**src/rtl/serial_tx_pkg.sv**
```systemverilog
// serial_tx_pkg: shared constants and helpers for the multi-lane serializer.
// Holds the PRBS7 generator definition used by the optional PRBS filler
// (enabled with SERIAL_TX_PRBS_FILL_EN) and the beat-counter width helper.
package serial_tx_pkg;

  // PRBS7 polynomial x^7 + x^6 + 1: feedback is state[6] ^ state[5].
  localparam logic [6:0] PRBS7_SEED = 7'h7F;
  localparam logic [6:0] PRBS7_TAPS = 7'b110_0000;

  // Upper bound on the number of PRBS bits produced in one call.
  localparam int PRBS_MAX_W = 512;

  typedef struct packed {
    logic [6:0]            state;
    logic [PRBS_MAX_W-1:0] bits;   // earliest bit at bits[nsteps-1], latest at bits[0]
  } prbs7_res_t;

  // Advance the LFSR nsteps times; return the new state and the emitted bits.
  function automatic prbs7_res_t prbs7_adv(input logic [6:0] state, input int nsteps);
    prbs7_res_t r;
    logic [6:0] s;
    logic       b;
    s      = state;
    r.bits = '0;
    for (int i = 0; i < PRBS_MAX_W; i++) begin
      if (i < nsteps) begin
        b      = ^(s & PRBS7_TAPS);
        s      = {s[5:0], b};
        r.bits = {r.bits[PRBS_MAX_W-2:0], b};
      end
    end
    r.state = s;
    return r;
  endfunction

  // Ceiling log2, with a minimum result of 1 so counters are never zero-width.
  function automatic int clog2(input int v);
    int r;
    r = 0;
    while ((1 << r) < v) r++;
    return (r < 1) ? 1 : r;
  endfunction

endpackage

```
**src/rtl/serial_tx_lanes_prbs7.sv**
```systemverilog
// serial_tx_prbs7: W-bit-per-step PRBS7 filler source.
// Q shows the next W PRBS bits (earliest bit in Q[W-1]) combinationally from the
// current state, so it is valid in the same cycle ADV is asserted; the state
// advances by W steps on that edge. Only instantiated under SERIAL_TX_PRBS_FILL_EN.
module serial_tx_prbs7
  import serial_tx_pkg::*;
#(
  parameter int W = 64
) (
  input  logic         CLK,
  input  logic         RST,
  input  logic         ADV,
  output logic [W-1:0] Q
);

  if (W >= PRBS_MAX_W) begin : g_bad_width
    $error("serial_tx_prbs7: W must be smaller than PRBS_MAX_W");
  end

  prbs7_res_t nxt;
  logic [6:0] state;
  logic       unused_bits;

  // Next W bits and the state that follows them.
  always_comb nxt = prbs7_adv(state, W);

  assign Q           = nxt.bits[W-1:0];
  assign unused_bits = ^nxt.bits[PRBS_MAX_W-1:W];

  // LFSR state only moves when a filler word is consumed.
  always_ff @(posedge CLK or posedge RST) begin
    if (RST)      state <= PRBS7_SEED;
    else if (ADV) state <= nxt.state;
  end

endmodule

```
**src/rtl/serial_tx_lanes.sv**
```systemverilog
// serial_tx_lanes: W-bit word serializer emitting LANES bits per clock.
// Words are taken over VALID/READY once every N = W/LANES cycles; when no word
// is offered a filler word is sent instead so the line never stalls.
// Define SERIAL_TX_PRBS_FILL_EN to use PRBS7 filler instead of IDLE_WORD.
module serial_tx_lanes
  import serial_tx_pkg::*;
#(
  parameter int           W         = 64,
  parameter int           LANES     = 2,
  parameter bit           MSB_FIRST = 1'b1,
  parameter logic [W-1:0] IDLE_WORD = '0
) (
  input  logic             CLK,
  input  logic             RST,
  input  logic [W-1:0]     DIN,
  input  logic             VALID,
  output logic             READY,
  output logic [LANES-1:0] DOUT,
  output logic             FRAME,
  output logic             DATA_BEAT,
  output logic [15:0]      WORD_CNT
);

  if (((W % LANES) != 0) || ((W / LANES) < 2)) begin : g_bad_params
    $error("serial_tx_lanes: W must be a multiple of LANES with W/LANES >= 2");
  end

  localparam int            N    = W / LANES;
  localparam int            CW   = clog2(N);
  localparam logic [CW-1:0] LAST = CW'(N - 1);

  logic [CW-1:0] cnt;
  logic [W-1:0]  shift;
  logic [W-1:0]  shift_nxt;
  logic [W-1:0]  filler;

  // A new word is taken on the edge that ends the last beat of the current one.
  assign READY = (cnt == LAST);

  if (MSB_FIRST) begin : g_msb
    assign DOUT      = shift[W-1 -: LANES];
    assign shift_nxt = shift << LANES;
  end else begin : g_lsb
    assign DOUT      = shift[LANES-1:0];
    assign shift_nxt = shift >> LANES;
  end

`ifdef SERIAL_TX_PRBS_FILL_EN
  logic [W-1:0] prbs_q;
  logic         prbs_adv;

  assign prbs_adv = READY && !VALID;

  serial_tx_prbs7 #(.W(W)) u_prbs (
    .CLK (CLK),
    .RST (RST),
    .ADV (prbs_adv),
    .Q   (prbs_q)
  );

  // Earliest PRBS bit must land at the end of the word that leaves first.
  if (MSB_FIRST) begin : g_fill_msb
    assign filler = prbs_q;
  end else begin : g_fill_lsb
    for (genvar i = 0; i < W; i++) begin : g_rev
      assign filler[i] = prbs_q[W-1-i];
    end
  end
`else
  assign filler = IDLE_WORD;
`endif

  // Beat counter, shift register, word flags and accepted-word counter.
  always_ff @(posedge CLK or posedge RST) begin
    if (RST) begin
      shift     <= '0;
      cnt       <= LAST;
      FRAME     <= 1'b0;
      DATA_BEAT <= 1'b0;
      WORD_CNT  <= '0;
    end else if (READY) begin
      cnt   <= '0;
      FRAME <= 1'b1;
      if (VALID) begin
        shift     <= DIN;
        DATA_BEAT <= 1'b1;
        WORD_CNT  <= WORD_CNT + 16'd1;
      end else begin
        shift     <= filler;
        DATA_BEAT <= 1'b0;
      end
    end else begin
      shift <= shift_nxt;
      cnt   <= cnt + CW'(1);
      FRAME <= 1'b0;
    end
  end

endmodule

```
**config.mk**
```make
export PLATFORM = asap7
export DESIGN_NAME = serial_tx_lanes
export DESIGN_NICKNAME = d
export VERILOG_FILES = /design/src/rtl/serial_tx_pkg.sv /design/src/rtl/serial_tx_lanes_prbs7.sv /design/src/rtl/serial_tx_lanes.sv
export SDC_FILE = /design/constraint.sdc
export NUM_CORES = 1
export LEC_CHECK = 0
export ABC_AREA = 1
export BUFFER_PORTS_ARGS = -buffer_cell BUFx3_ASAP7_75t_R
export CAP_MARGIN = 20
export CORE_MARGIN = 2
export CORE_UTILIZATION = 58
export CORNER = BC
export CTS_BUF_LIST = BUFx4_ASAP7_75t_R BUFx8_ASAP7_75t_R BUFx16f_ASAP7_75t_R
export DETAILED_ROUTE_END_ITERATION = 7
export HOLD_SLACK_MARGIN = 15.0
export PLACE_DENSITY = 0.91
export SYNTH_ARGS = -nofsm -noshare
export SYNTH_HDL_FRONTEND = slang
export SYNTH_SLANG_ARGS = --single-unit
```
**constraint.sdc**
```tcl
# times in ps, capacitances in fF
create_clock -name CLK -period 350 [get_ports CLK]
set_input_delay 17.5 -clock CLK [delete_from_list [all_inputs] [get_ports CLK]]
set_output_delay 17.5 -clock CLK [all_outputs]
set_load 2 [all_outputs]
```
**asap7_excerpts/config.mk**
```make
# From asap7/config.mk (excerpt)
# A value set with ?= is a default, which the design's own settings replace.
export DONT_USE_CELLS          = *x1p*_ASAP7* *xp*_ASAP7*
export DONT_USE_CELLS          += SDF* ICG*
export PLACE_DENSITY ?= 0.60
export MIN_ROUTING_LAYER       ?= M2
export MIN_CLK_ROUTING_LAYER   ?= M4
export MAX_ROUTING_LAYER       ?= M7
```
**asap7_excerpts/tech.lef**
```lef
# From asap7/lef/asap7_tech_1x_201209.lef (excerpt)
LAYER M2
  TYPE ROUTING ;
  DIRECTION HORIZONTAL ;
  WIDTH 0.018 ;
  PITCH 0.045 0.036 ;
END M2
LAYER M3
  TYPE ROUTING ;
  DIRECTION VERTICAL ;
  PITCH 0.036 ;
  WIDTH 0.018 ;
END M3
LAYER M4
  TYPE ROUTING ;
  DIRECTION HORIZONTAL ;
  PITCH 0.048 ;
  WIDTH 0.024 ;
END M4
LAYER M5
  TYPE ROUTING ;
  DIRECTION VERTICAL ;
  PITCH 0.048 ;
  WIDTH 0.024 ;
END M5
LAYER M6
  TYPE ROUTING ;
  DIRECTION HORIZONTAL ;
  PITCH 0.064 ;
  WIDTH 0.032 ;
END M6
LAYER M7
  TYPE ROUTING ;
  DIRECTION VERTICAL ;
  PITCH 0.064 ;
  WIDTH 0.032 ;
  TYPE ROUTING ;
  DIRECTION VERTICAL ;
END M7
# From asap7/lef/asap7sc7p5t_28_R_1x_220121a.lef (excerpt)
SITE asap7sc7p5t
  CLASS CORE ;
  SIZE 0.054 BY 0.270 ;
END asap7sc7p5t
```
**asap7_excerpts/setRC.tcl**
```tcl
# From asap7/setRC.tcl (excerpt)
# kohm/um and fF/um, for estimates until the routed wires are extracted.
set_layer_rc -layer M2 -resistance 4.62311E-02 -capacitance 1.84542E-01
set_layer_rc -layer M3 -resistance 3.63251E-02 -capacitance 1.53955E-01
set_layer_rc -layer M4 -resistance 2.03083E-02 -capacitance 1.89434E-01
set_layer_rc -layer M5 -resistance 1.93005E-02 -capacitance 1.71593E-01
set_layer_rc -layer M6 -resistance 1.18619E-02 -capacitance 1.76146E-01
set_layer_rc -layer M7 -resistance 1.25311E-02 -capacitance 1.47030E-01
set_wire_rc -signal -resistance 3.23151E-02 -capacitance 1.73323E-01
set_wire_rc -clock -resistance 5.13971E-02 -capacitance 1.44549E-01
```
**asap7_excerpts/cells.lib**
```liberty
/* Excerpt of the cell library that the flow read, with its values unchanged. It holds, for a
   selection of cell families, the type with the most total area after synthesis (run 1). It also
   covers part of the worst setup path after layout (run 1). Some of that path's arcs have their
   delay table, in full. Where several tables fit an arc's edges, the slowest sets its delay; tables
   that set no delay on this path are left out. All files have the units and conditions of the
   first. Other cells, attributes and tables are omitted. */
/* asap7/lib/NLDM/asap7sc7p5t_AO_RVT_FF_nldm_211120.lib.gz */
library (asap7sc7p5t_AO_RVT_FF_nldm_211120) {
  delay_model : table_lookup;
  capacitive_load_unit (1,ff);
  leakage_power_unit : "1pW";
  time_unit : "1ps";
  voltage_unit : "1V";
  nom_temperature : 0;
  nom_voltage : 0.77;
  operating_conditions (PVT_0P77V_0C) {
    process : 1;
    temperature : 0;
    voltage : 0.77;
  }
  lu_table_template (delay_template_7x7_x1) {
    variable_1 : input_net_transition;
    variable_2 : total_output_net_capacitance;
  }
  cell (AO22x1_ASAP7_75t_R) {
    area : 0.13122;
    leakage_power () {
      value : 71.8776;
    }
    pin (Y) {
      direction : output;
      function : "(A1 * A2) + (B1 * B2)";
      timing () {
        related_pin : "B1";
        timing_sense : positive_unate;
        timing_type : combinational;
        when : "(!A1 * A2 * B2)";
        cell_fall (delay_template_7x7_x1) {
          index_1 ("5, 10, 20, 40, 80, 160, 320");
          index_2 ("0.72, 1.44, 2.88, 5.76, 11.52, 23.04, 46.08");
          values ( \
            "17.9028, 20.2715, 24.2617, 31.3879, 44.9181, 71.6076, 124.848", \
            "19.3033, 21.6672, 25.6709, 32.7941, 46.324, 73.0184, 126.269", \
            "22.463, 24.8038, 28.7521, 35.8788, 49.4147, 76.1011, 129.35", \
            "27.6652, 30.0832, 34.1575, 41.3251, 54.7311, 81.4161, 134.656", \
            "34.9541, 37.4638, 41.6523, 48.8804, 62.475, 89.286, 142.565", \
            "45.3248, 48.0885, 52.4411, 59.8622, 73.4862, 100.277, 153.65", \
            "60.9065, 64.1218, 68.9325, 76.4782, 90.3115, 116.981, 170.229" \
          );
        }
      }
    }
    pin (A1) {
      direction : input;
      capacitance : 0.415121;
      rise_capacitance : 0.415121;
      fall_capacitance : 0.414887;
    }
    pin (A2) {
      direction : input;
      capacitance : 0.451093;
      rise_capacitance : 0.445555;
      fall_capacitance : 0.451093;
    }
    pin (B1) {
      direction : input;
      capacitance : 0.439486;
      rise_capacitance : 0.439486;
      fall_capacitance : 0.434294;
    }
    pin (B2) {
      direction : input;
      capacitance : 0.466129;
      rise_capacitance : 0.466129;
      fall_capacitance : 0.465552;
    }
  }
}
/* asap7/lib/NLDM/asap7sc7p5t_INVBUF_RVT_FF_nldm_220122.lib.gz */
library (asap7sc7p5t_INVBUF_RVT_FF_nldm_211120) {
  lu_table_template (delay_template_7x7_x1) {
    variable_1 : input_net_transition;
    variable_2 : total_output_net_capacitance;
  }
  cell (BUFx2_ASAP7_75t_R) {
    area : 0.0729;
    pin (Y) {
      direction : output;
      function : "A";
      timing () {
        related_pin : "A";
        timing_sense : positive_unate;
        timing_type : combinational;
        cell_fall (delay_template_7x7_x1) {
          index_1 ("5, 10, 20, 40, 80, 160, 320");
          index_2 ("1.44, 2.88, 5.76, 11.52, 23.04, 46.08, 92.16");
          values ( \
            "13.3951, 15.6055, 19.421, 26.363, 39.8217, 66.6058, 120.096", \
            "15.033, 17.2451, 21.0313, 27.9712, 41.4448, 68.2199, 121.71", \
            "18.1586, 20.3794, 24.1683, 31.066, 44.5322, 71.325, 124.821", \
            "22.9131, 25.2633, 29.1814, 36.1697, 49.6531, 76.4239, 129.922", \
            "29.5341, 32.0679, 36.0939, 43.2757, 56.7233, 83.4518, 136.725", \
            "38.7051, 41.5085, 45.8997, 53.2235, 66.7106, 93.3994, 146.873", \
            "51.8613, 55.0698, 59.9474, 67.7138, 81.4166, 108.192, 161.789" \
          );
        }
      }
    }
    pin (A) {
      direction : input;
      capacitance : 0.577042;
      rise_capacitance : 0.577042;
      fall_capacitance : 0.576706;
    }
  }
  cell (INVx1_ASAP7_75t_R) {
    area : 0.04374;
    leakage_power () {
      value : 32.6162;
    }
    pin (Y) {
      direction : output;
      function : "!A";
    }
    pin (A) {
      direction : input;
      capacitance : 0.683716;
      rise_capacitance : 0.683678;
      fall_capacitance : 0.683716;
    }
  }
}
/* asap7/lib/NLDM/asap7sc7p5t_SIMPLE_RVT_FF_nldm_211120.lib.gz */
library (asap7sc7p5t_SIMPLE_RVT_FF_nldm_250407) {
  cell (NAND2x1_ASAP7_75t_R) {
    area : 0.08748;
    cell_leakage_power : 73.0228;
    leakage_power () {
      value : 73.0228;
    }
    pin (Y) {
      direction : output;
      function : "(!A) + (!B)";
    }
    pin (A) {
      direction : input;
      capacitance : 1.07898;
      rise_capacitance : 1.07898;
      fall_capacitance : 1.04531;
    }
    pin (B) {
      direction : input;
      capacitance : 1.08055;
      rise_capacitance : 1.07894;
      fall_capacitance : 1.08055;
    }
  }
}
/* asap7/lib/NLDM/asap7sc7p5t_SEQ_RVT_FF_nldm_220123.lib */
library (asap7sc7p5t_SEQ_RVT_FF_nldm_220123) {
  cell (DFFASRHQNx1_ASAP7_75t_R) {
    area : 0.37908;
    leakage_power () {
      value : 190.671;
    }
    pin (QN) {
      direction : output;
      function : "IQN";
    }
    pin (CLK) {
      direction : input;
      capacitance : 0.503152;
      rise_capacitance : 0.503152;
      fall_capacitance : 0.502958;
    }
    pin (D) {
      direction : input;
      capacitance : 0.623429;
      rise_capacitance : 0.623429;
      fall_capacitance : 0.620511;
    }
    pin (RESETN) {
      direction : input;
      capacitance : 0.802909;
      rise_capacitance : 0.802909;
      fall_capacitance : 0.800303;
    }
    pin (SETN) {
      direction : input;
      capacitance : 1.16446;
      rise_capacitance : 1.16211;
      fall_capacitance : 1.16446;
    }
    ff (IQN,IQNN) {
      clear : "!SETN";
      clocked_on : "CLK";
      next_state : "!D";
      preset : "!RESETN";
    }
  }
}
```
After elaboration in Yosys (flattened, before gate mapping)
Index checks and enable logic that the tools add are counted.

storage, ports and cells
  bits in writable memories = 0
  memories kept = 0
  bits in latches = 0
  output and inout bits = 21
  flip-flop bits (word level) = 87
  memory bits (read-only) = 0
  word-level logic and storage cells = 14

cells by class
  bitwise logic cells = 0
  reduce and logical (&&, ||, !) cells = 1
  magnitude comparators = 0
  shift-type cells = 0
  $mul = 0
  mux-type cells = 5
  div/mod/pow operators = 0
  $add $sub $neg = 2
  equal/unequal tests = 1

operator list
  cell                                           count
  two-way mux 64 bit                             2
  adder 16 x 1 -> 16 bit, second input constant  1
  adder 5 x 1 -> 5 bit, second input constant    1
  == test 5 bit, second input constant           1
  two-way mux 5 bit                              1
  two-way mux 1 bit                              2
  AND reduction 2 bit                            1

Depth between registers and ports, before layout
Gate-level depths: netlist (run 1).

  depth after elaboration = 2
  gate-level depth with buffers = 7
  gate-level depth less buffers = 7

Least setup slack after synthesis (run 1)
OpenSTA, ideal clock, no wires.

  path kind = register to register
  from = reg cnt[0]
  to = reg WORD_CNT[10]
  buffers on the path = 1
  slack = 180.5 ps
  arrival time = 154.8 ps
  stages on the path, launching flop included = 7
  path through = DFFASRHQNx1 -> NOR2x2 -> NAND2x2 -> NOR3x2 -> BUFx6f -> NAND2x1 -> XOR2x2

on the way
  cells in the longest elaborated chain, start to end = 2

ends and longest elaborated chain
  item                           line                   source
  start: declaration             serial_tx_lanes.sv:32  logic [CW-1:0] cnt;
  start signal: assignment       serial_tx_lanes.sv:94  cnt <= cnt + CW'(1);
  == test 5 bit                  serial_tx_lanes.sv:38  assign READY = (cnt == LAST);
  AND reduction 2 bit (no line)  n/a
  end signal: assignment         serial_tx_lanes.sv:87  WORD_CNT <= WORD_CNT + 16'd1;
  end: declaration               serial_tx_lanes.sv:21  output logic [15:0] WORD_CNT

Every way passes these cells.
A chain may end at the register's enable or synchronous reset.

Worst setup path in the final report (run 1)
  from = reg cnt[0]
  to = reg shift[35]

on the way
  cells in the longest elaborated chain, start to end = 2

ends and longest elaborated chain
  item                    line                   source
  == test 5 bit           serial_tx_lanes.sv:38
  two-way mux 64 bit      serial_tx_lanes.sv:81  end else if (READY) begin
  end signal: assignment  serial_tx_lanes.sv:89  shift <= filler;
  end signal: assignment  serial_tx_lanes.sv:93  shift <= shift_nxt;
  end: declaration        serial_tx_lanes.sv:33  logic [W-1:0] shift;

Every way passes these cells.

Cells and area after synthesis (run 1), for the excerpt's cell types
instances and area
  cell                           count  area (µm²)
  DFFASRHQNx1                    87     32.980
  AO22x1                         56     7.348
  INVx1                          91     3.980
  NAND2x1                        28     2.449
  BUFx2                          3      0.219
  types not in the excerpt (18)  92     11.343
  total                          357    58.320

Worst setup path after layout (run 1), arc by arc
With extracted wires. A load is pins plus wire; the timer also models wire resistance, so a delay can differ from the table's value at that load.

launch
  path kind = register to register
  clock arrival at the launching flip-flop = 48.7 ps

arc by arc
  cell         arc        edge in and out  input wire delay (ps)  slew at the input (ps)  fanout  load (fF)  cell delay (ps)
  DFFASRHQNx1  CLK to QN  rise to rise     0.0                    21.0                    3       4.17       54.8
  NOR2x2       A to Y     rise to fall     0.5                    36.2                    3       4.20       18.1
  NAND2x2      A to Y     fall to rise     0.5                    21.3                    4       7.40       21.1
  NOR3x2       A to Y     rise to fall     0.7                    29.6                    21      26.41      42.1
  BUFx3        A to Y     fall to fall     5.9                    84.2                    34      21.37      44.4
  AO22x1       B1 to Y    fall to fall     4.4                    45.1                    1       1.10       29.8
  BUFx2        A to Y     fall to fall     0.1                    11.3                    1       1.02       14.8

end of the path
  arrival time = 286.2 ps
  data required time = 395.5 ps
  slack = 109.2 ps

==> run metrics, run 1 <==
clock buffer depth=2; DRC=0; WL/cell=2.20 um; Area Growth Syn to Fin=55.4%; largest net degree at the start of global routing=64; hold_buf cts=123; Pins Over Slew Limit=0; PortBufs=87; Synth Cell Area=58.3 um^2; Final #Nets=854; clock sink count=87; DP Worst Slack=139 ps; CP Cell Sequence=NOR2x2, NAND2x2, NOR3x2, BUFx3, AO22x1, BUFx2; htree depth=3; WP data arrival=286 ps; Reg2Reg Setup Slack=109 ps; grt total ovfl=0; first-pass GRT wire length=2.08 mm; Worst-Skew Late Latency=49 ps; dpl hpwl=843 um; Lkg Pwr=43.5 nW; worst-margin pin slew=138 ps; total wire length=1.90 mm; Die ar.=197 um^2; CP Max Fanout=34; flops & latches, synth=87; DRT M2 WL=520 um; Die Ht=14.0 um; Worst Hold Class=input pin to async pin; Synth top area share=56.6%; Tcrit/Tclk final=68.8%; global router's overall resource usage=8.12%; Final ANT Viol Nets=0; largest area contributor in the netlist=DFFASRHQNx1; slew margin rel.=56.9%; Num CTS Buffers=9; crit-path leading delay family=simple AND/OR/NAND/NOR gates; core area=96.6 um^2; Fin. Hold Viols=0; Avg Inst Size Synth=0.163 um^2; root buf cell=BUFx4; max incr delay on CP=55 ps; top-count cell post-synth=INVx1; Clk pin slew, worst setup/hold paths=21 ps; Gate Count Post-Synth=357; Worst Hold Slack=11.5 ps; vias per std cell=6.25; post-cts repair resize count=0; Max Clk Rate=4150 MHz; Tot Pwr=0.617 mW; maximum vdd ir drop=2.73 mV; Top FF cell, synth=DFFASRHQNx1; CTS tree=done; starting density of the core=60.4%; sequential area share after synthesis=56.6%; Synth top cells by count=91 x INVx1, 87 x DFFASRHQNx1, 56 x AO22x1; worst clock skew=3.84 ps; WP data required=395 ps; FFs w/ async S/R, synth=100%; final setup margin=109 ps; Worst Path Class, Setup=flop to flop; layout cell share with drive strength beyond 1=50.3%; status=finished, final reports clean; wire length on M3=1.05 mm; pwr/cell area=6810 nW/um^2; unrepaired setup endpoints after global routing=false; n_diodes=0; IO Pins=88; CP startpoint kind=flop; TNS Setup=0 ps; M4 wire length=255 um; vias=5396; Die Wd=14.0 um; Setup Fix Bufs, Post-CTS=0; row cnt=36; Pre-antenna DRT Iters=4; drt first-iter violations=139; Area contributors post-synth=DFFASRHQNx1 57%, AO22x1 13%, INVx1 6.8%; final setup fails=0; max cap viols=0; Warnings, synthesis=1; GP Congestion=0.549; CP bufs+invs=2; post-layout minimum cycle time=241 ps; count of cell types in the netlist=23; CP endpoint kind=flop; vias in the first global route=4302; Slowest cell on crit path=DFFASRHQNx1
metal layers:
metal | up-vias | part of all wire, % | global-route usage [%]
M5 | 0 | 3.9 | 2.66
M4 | 69 | 13 | 3.50
M7 | - | 0 | 0
M1 | 1882 | - | -
M2 | 2816 | 27 | 16.5
M3 | 629 | 55 | 17.0
M6 | 0 | 0 | 0
stage by stage:
| step | std cells | instance area [um^2] | utilization [%] |
|---|---|---|---|
| finish | 864 | 90.6 | 93.8 |
| global route | 864 | 90.6 | 93.8 |
| CTS | 727 | 80.6 | 83.5 |
| detailed placement | 588 | 70.0 | 72.5 |
| global placement | 588 | 70.0 | 72.5 |
| floorplan | 443 | 62.1 | - |
final cells by class:
cell class | count | area (um^2)
Clock inverter | 6 | 0.539
Tap cell | 72 | 2.10
Clock buffer | 10 | 1.09
Multi-Input combinational cell | 160 | 19.1
Sequential cell | 87 | 33.0
Tie cell | 87 | 3.81
Fill cell | 196 | 5.95
Inverter | 92 | 4.11
Timing Repair Buffer | 350 | 26.9
registers in the layout, indices dropped and copies added (netlist names):
name	cells
cnt	5
FRAME	1
shift	64
DATA_BEAT	1
WORD_CNT	16
power by group:
part           internal, mW  switching, mW
logic                0.0732         0.0573
clock network        0.0866          0.145
registers             0.249        0.00607
total                 0.408          0.209
tightest hold or removal path, cell delays in order:
cell and delay, ps:
BUFx2 11, BUFx3 11, BUFx2 13, INVx2 38
kinds of logic after synthesis:
kind of cell | count (synthesis) | share of synthesized area, %
compound gates | 73 | 16.4
xor+xnor | 10 | 2.78
buf+inv | 109 | 10.6
flops | 87 | 56.6
other cells | 1 | 0.0750
simple gates | 77 | 13.6
worst paths after layout:
path                                  start                 endpoint  cells past startpoint
hold reg to reg            cnt[0]$_DFF_PP1_         cnt[0]$_DFF_PP1_                      0
hold / removal                          RST      shift[37]$_DFF_PP0_                      4
setup reg to reg           cnt[0]$_DFF_PP1_      shift[35]$_DFF_PP0_                      6
setup / recovery           cnt[0]$_DFF_PP1_      shift[35]$_DFF_PP0_                      6
min in group CLK                      VALID  WORD_CNT[5]$_DFFE_PP0P_                      6
max in group asynchronous               RST         cnt[1]$_DFF_PP1_                      5
cells in the final DEF, fill, tap and decap left out, types with 2 or more instances in the layout:
cell	synthesis	final
TIEHIx1	1	87
NOR3x1	7	7
AND2x2	7	7
INVx1	91	90
AO21x1	2	2
INVx5	0	4
BUFx2	3	260
AOI21x1	5	5
AOI22x1	4	4
XOR2x2	9	9
NOR2x1	26	26
AO22x1	56	56
AO22x2	6	6
NOR2x2	4	4
BUFx4	0	9
DFFASRHQNx1	87	87
BUFx3	1	89
INVx2	0	2
NAND2x1	28	28
NAND2x2	3	3
Note: power is estimated with default switching activity, not from simulation.
==> inputs of run 2 (changes only) <==
- CORE_UTILIZATION: 58 -> 56
- PLACE_DENSITY: 0.91 -> 0.89
- clock period: 350 -> 240 ps (I/O delays scaled with it)
==> run 2 against run 1 <==
Compared with the run above: critical path type unchanged; setup slack got worse by 110 ps; final cell count increased by 0.35%; sequential power rose by 46%; largest power group unchanged; critical path depth unchanged.
==> run metrics, run 2 (synthesis gave the netlist of run 1 again) <==
CP Cell Sequence=NOR2x2, NAND2x2, NOR3x2, BUFx3, AO22x1, BUFx2; Worst Hold Class=input pin to async pin; Area Growth Syn to Fin=55.6%; Die ar.=202 um^2 (+2.6%); Num CTS Buffers=9 (unchanged); vias per std cell=6.19 (-0.92%); Worst Hold Slack=16.0 ps (+4.50 ps); DRC=0 (unchanged); pwr/cell area=9810 nW/um^2 (+44%); CTS tree=done; IO Pins=88 (unchanged); first-pass GRT wire length=2.11 mm (+1.2%); CP startpoint kind=flop; Die Wd=14.2 um (+1.3%); Largest Register=shift; Worst-Skew Late Latency=48 ps (about the same); total wire length=1.85 mm (-2.7%); CP Max Fanout=46 (+35%); post-layout minimum cycle time=237 ps (-4.25 ps); Final ANT Viol Nets=0 (unchanged); Worst Path Class, Setup=flop to flop; Max Clk Rate=4230 MHz (+1.8%); post-cts repair resize count=0 (unchanged); PortBufs=87 (unchanged); WL/cell=2.14 um (-3.1%); Tcrit/Tclk final=98.5% (+30 points); max incr delay on CP=54 ps (about the same); largest net degree at the start of global routing=64 (unchanged); hold_buf cts=123 (unchanged); dpl hpwl=831 um (-1.5%); layout cell share with drive strength beyond 1=50.3% (+0.063 points); worst clock skew=3.41 ps (-0.430 ps); worst-margin pin slew=161 ps (+23.4 ps); vias=5365 (-0.57%); Largest regs=shift: 64 flops, WORD_CNT: 16 flops, cnt: 5 flops; Setup Fix Bufs, Post-CTS=0 (unchanged); GP Congestion=0.520 (-5.4%); clock buffer depth=2 (unchanged); unrepaired setup endpoints after global routing=false; core area=101 um^2 (+5.0%); Core Util, Final=89.5% (-4.4 points); final setup fails=0 (unchanged); most common cell after layout, fill and taps aside=BUFx2; vias in the first global route=4259 (-1.0%); drt first-iter violations=131 (-5.8%); starting density of the core=57.5% (-2.9 points); max cap viols=0 (unchanged); Pins Over Slew Limit=0 (unchanged); Final #Nets=856 (+0.23%); WP data required=284 ps (-111 ps); most frequent cells in the layout=261 x BUFx2, 90 x INVx1, 90 x BUFx3, 87 x DFFASRHQNx1, 87 x TIEHIx1; CP endpoint kind=flop; max reg flops=64 (unchanged); global router's overall resource usage=8.18% (+0.060 points); Pre-antenna DRT Iters=5 (+1); slew margin rel.=49.6% (-7.3 points); htree depth=3 (unchanged); WP data arrival=281 ps (-6 ps); clock sink count=87 (unchanged); Slowest cell on crit path=DFFASRHQNx1; maximum vdd ir drop=4.48 mV (+64%); status=finished, final reports clean; Clk pin slew, worst setup/hold paths=21 ps (about the same); grt total ovfl=0 (unchanged); root buf cell=BUFx4; Lkg Pwr=43.6 nW (+0.18%); Fin. Hold Viols=0 (unchanged); Die Ht=14.2 um (+1.3%); TNS Setup=0 ps (unchanged); n_diodes=0 (unchanged); row cnt=37 (+2.8%)
[run 2: cell count changes in the layout (fill, tap and decap cells not counted)]
cell / before / now
BUFx3: 89 / 90
INVx5: 4 / 1
BUFx2: 260 / 261
BUFx4: 9 / 11
[run 2: path summary, 6_finish.rpt]
check                                  from                 endpoint  slack, ps  cells after the start
setup / recovery           cnt[0]$_DFF_PP1_      shift[56]$_DFF_PP0_          3                      6
hold / removal                          RST      shift[26]$_DFF_PP0_         16                      4
setup reg to reg           cnt[0]$_DFF_PP1_      shift[56]$_DFF_PP0_          3                      6
hold reg to reg            cnt[0]$_DFF_PP1_         cnt[0]$_DFF_PP1_         40                      0
max in group asynchronous               RST  WORD_CNT[2]$_DFFE_PP0P_        135                      5
min in group CLK                      VALID  WORD_CNT[4]$_DFFE_PP0P_         18                      5
[run 2: where the power goes]
part	internal [mW]	switching [mW]
registers	0.363	0.00878
clock network	0.135	0.193
logic	0.107	0.0830
[run 2: metal layers]
| layer | vias up | share of wire (%) | global-route usage [%] | wire (um) |
|---|---|---|---|---|
| M2 | 2843 | 28 | 17.1 | 525 |
| M7 | - | 0 | 0 | 0 |
| M1 | 1886 | - | - | - |
| M6 | 0 | 0 | 0 | 0 |
| M4 | 83 | 13 | 2.70 | 238 |
| M5 | 0 | 5.1 | 3.19 | 95 |
| M3 | 553 | 54 | 17.0 | 993 |
[run 2: metrics by stage]
stage | std cells | area (um^2) | power [mW] | setup WS, ps
finish | 867 | 90.7 | 0.890 | 3.49
global route | 867 | 90.7 | 0.908 | 3.56
CTS | 729 | 80.7 | 0.820 | 23.0
detailed placement | 591 | 70.2 | 0.480 | 35.4
global placement | 591 | 70.2 | 0.479 | 37.9
floorplan | 443 | 62.1 | 0.436 | 70.5
[run 2: final cells by class]
type                    instances  area (um^2)
clock inverters                 3        0.233
repair buffers                352         27.0
flip-flops and latches         87         33.0
tie cells                      87         3.81
multi-input cells             160         19.1
well taps                      74         2.16
fillers                       335         10.7
inverters                      92         4.11
clock buffers                  12         1.30
[run 2: worst max-delay path: cells and delay by family (launching register included)]
kind,cells,cell delay (ps)
AOI/OAI and AO/OA,1,37
buffers and inverters,2,53
and+or+nand+nor,3,69
DFF,1,54
==> inputs of run 3 (changes only) <==
- HOLD_SLACK_MARGIN: 15.0 -> 2.0
- MAX_ROUTING_LAYER: default -> M5
- SETUP_SLACK_MARGIN: default -> 5.0
==> run 3 against run 2 <==
Compared with the run above: final cell count is 7.6% lower; global-route usage is 2.4 points higher; critical path type unchanged; sequential power hardly changed; sequential share of layout area is 2.1 points higher; hold slack worse by 14 ps; largest cell class unchanged; flip-flop and latch count stayed put; routed wire length is 15% lower; maximum frequency is 4.0% higher; first-iteration DRC count is 24% lower; clock-buffer cell count is 1 higher; critical path depth stayed put; setup slack better by 9.1 ps.
==> run metrics, run 3 (synthesis gave the netlist of run 1 again) <==
status=finished, final reports clean; Clk pin slew, worst setup/hold paths=19 ps (-2 ps); Clk pwr share=37.8% (+1.0 points); clock sink count=87 (unchanged); Lkg Pwr=40.6 nW (-6.8%); Tcrit/Tclk final=94.7% (-3.8 points); DRC=0 (unchanged); CTS tree=done; vias per std cell=5.95 (-3.8%); Worst R2R End=shift[36]$_DFF_PP0_; Worst Path Class, Setup=flop to flop; Int Power=0.588 mW (-2.8%); vias in the first global route=4323 (+1.5%); slew margin rel.=48.9% (-0.72 points); Final #Nets=789 (-7.8%); largest net degree at the start of global routing=64 (unchanged); Core Util, Final=84.7% (-4.8 points); dpl hpwl=809 um (-2.7%); Comb pwr share=18.9% (-2.5 points); root buf cell=BUFx4; worst clock skew=4.29 ps (+0.879 ps); layout cell share with drive strength beyond 1=45.8% (-4.5 points); CP endpoint kind=flop; Final ANT Viol Nets=0 (unchanged); TNS Setup=0 ps (unchanged); IO Pins=88 (unchanged); Reg2Reg Depth=6 (unchanged); hold path depth=5; Largest Register=shift; most frequent cells in the layout=194 x BUFx2, 90 x INVx1, 90 x BUFx3, 87 x DFFASRHQNx1, 87 x TIEHIx1; Pins Over Slew Limit=0 (unchanged); Max Clk Rate=4400 MHz (+4.0%); n_diodes=0 (unchanged); Net Switching=0.270 mW (-5.0%); Worst Hold Path EP=WORD_CNT[15]$_DFFE_PP0P_; final setup margin=12.6 ps (+9.13 ps); Largest regs=shift: 64 flops, WORD_CNT: 16 flops, cnt: 5 flops; worst-margin pin slew=164 ps (+2.29 ps); DRT M2 WL=462 um (-12%); wire length on M3=827 um (-17%); Area Growth Syn to Fin=47.3%; Die Wd=14.2 um (unchanged); post-layout minimum cycle time=227 ps (-9.13 ps); row cnt=37 (unchanged); PortBufs=87 (unchanged); most common cell after layout, fill and taps aside=BUFx2; Worst Hold Class=input pin to flop; global router's overall resource usage=10.6% (+2.4 points); Tot Pwr=0.859 mW (-3.5%); CP Max Fanout=46 (unchanged); vias=4769 (-11%); multi-input logic area=19.1 um^2 (unchanged); htree depth=3 (unchanged); starting density of the core=57.5% (unchanged); Fill cells=382 (+14%); WP data required=285 ps (about the same); max cap viols=0 (unchanged); DP Worst Slack=35.3 ps (-0.0276 ps); M4 wire length=195 um (-18%); max reg flops=64 (unchanged); first-pass GRT wire length=2.11 mm (unchanged); Die Ht=14.2 um (unchanged); unrepaired setup endpoints after global routing=false; pwr/cell area=10000 nW/um^2 (+1.9%); final setup fails=0 (unchanged); grt total ovfl=0 (unchanged); FF/Latch Area=33.0 um^2 (unchanged); WP data arrival=273 ps (-8 ps); Setup Fix Bufs, Post-CTS=0 (unchanged); Seq pwr share=43.3% (+1.5 points); Pre-antenna DRT Iters=4 (-1); Fin. Hold Viols=0 (unchanged); Reg2Reg Setup Slack=13 ps (+9 ps); Die ar.=202 um^2 (unchanged); maximum vdd ir drop=6.81 mV (+52%); drt first-iter violations=100 (-24%); clock buffer depth=2 (unchanged); Sw Share=31.5% (-0.50 points); WL/cell=1.95 um (-8.5%); FF-to-FF Start=cnt[0]$_DFF_PP1_; GP Congestion=0.554 (+6.6%); Finished Cell Area=85.9 um^2 (-5.4%); Hold Path Origin=VALID; CP startpoint kind=flop; core area=101 um^2 (unchanged); Worst-Skew Late Latency=49 ps (about the same); Num CTS Buffers=9 (unchanged); total wire length=1.57 mm (-15%); placed cell area=70.2 um^2 (unchanged)
==> run 3: final cells by class <==
class | count | area share [%]
Sequential cell | 87 | 38.4
Timing Repair Buffer | 285 | 25.8
Multi-Input combinational cell | 160 | 22.3
Inverter | 92 | 4.79
Tie cell | 87 | 4.43
Tap cell | 74 | 2.51
Clock buffer | 13 | 1.54
Clock inverter | 3 | 0.272
==> run 3: worst max path at each step <==
stage / startpoint / to / slack, ps / cells after the start
after floorplan: cnt[0]$_DFF_PP1_ / WORD_CNT[10]$_DFFE_PP0P_ / 70 / 6
after global placement: cnt[0]$_DFF_PP1_ / WORD_CNT[0]$_DFFE_PP0P_ / 38 / 5
after detailed placement: cnt[0]$_DFF_PP1_ / WORD_CNT[0]$_DFFE_PP0P_ / 35 / 5
after CTS: cnt[0]$_DFF_PP1_ / shift[34]$_DFF_PP0_ / 24 / 6
after global routing: cnt[0]$_DFF_PP1_ / shift[29]$_DFF_PP0_ / 8 / 6
final: cnt[0]$_DFF_PP1_ / shift[36]$_DFF_PP0_ / 13 / 6
==> run 3: worst max-delay path, stage by stage, from the launching register on <==
cell         delay, ps
DFFASRHQNx1         54
NOR2x2              17
NAND2x2             20
NOR3x2              30
BUFx3               40
AO22x1              34
BUFx2               14
==> run 3: layer usage <==
metal  track usage, %  share of wire (%)
M7                  -                  0
M6                  -                  0
M5               3.29                5.0
M4               2.92                 12
M3               16.8                 53
M2               16.7                 30
==> run 3: per-stage QoR <==
step	hold slack (ps)	instances
after floorplan	13.5	443
after global placement	24.3	591
after detailed placement	24.6	591
after CTS	-26.7	730
after global routing	2.20	801
final	2.02	801
==> run 3: power by group through the flow <==
stage                     combinational (mW)  sequential (mW)  clock, mW
after floorplan                       0.0551            0.381          0
final                                  0.163            0.372      0.324
after global placement                0.0974            0.382          0
after global routing                   0.169            0.372      0.339
after CTS                              0.133            0.372      0.319
after detailed placement              0.0980            0.382          0
==> run 3: repair_timing <==
action / 4_1_cts / 5_1_grt
hold buffers: 123 / 71
gates resized for setup: 0 / 0
endpoints found under the hold margin: 106 / 45
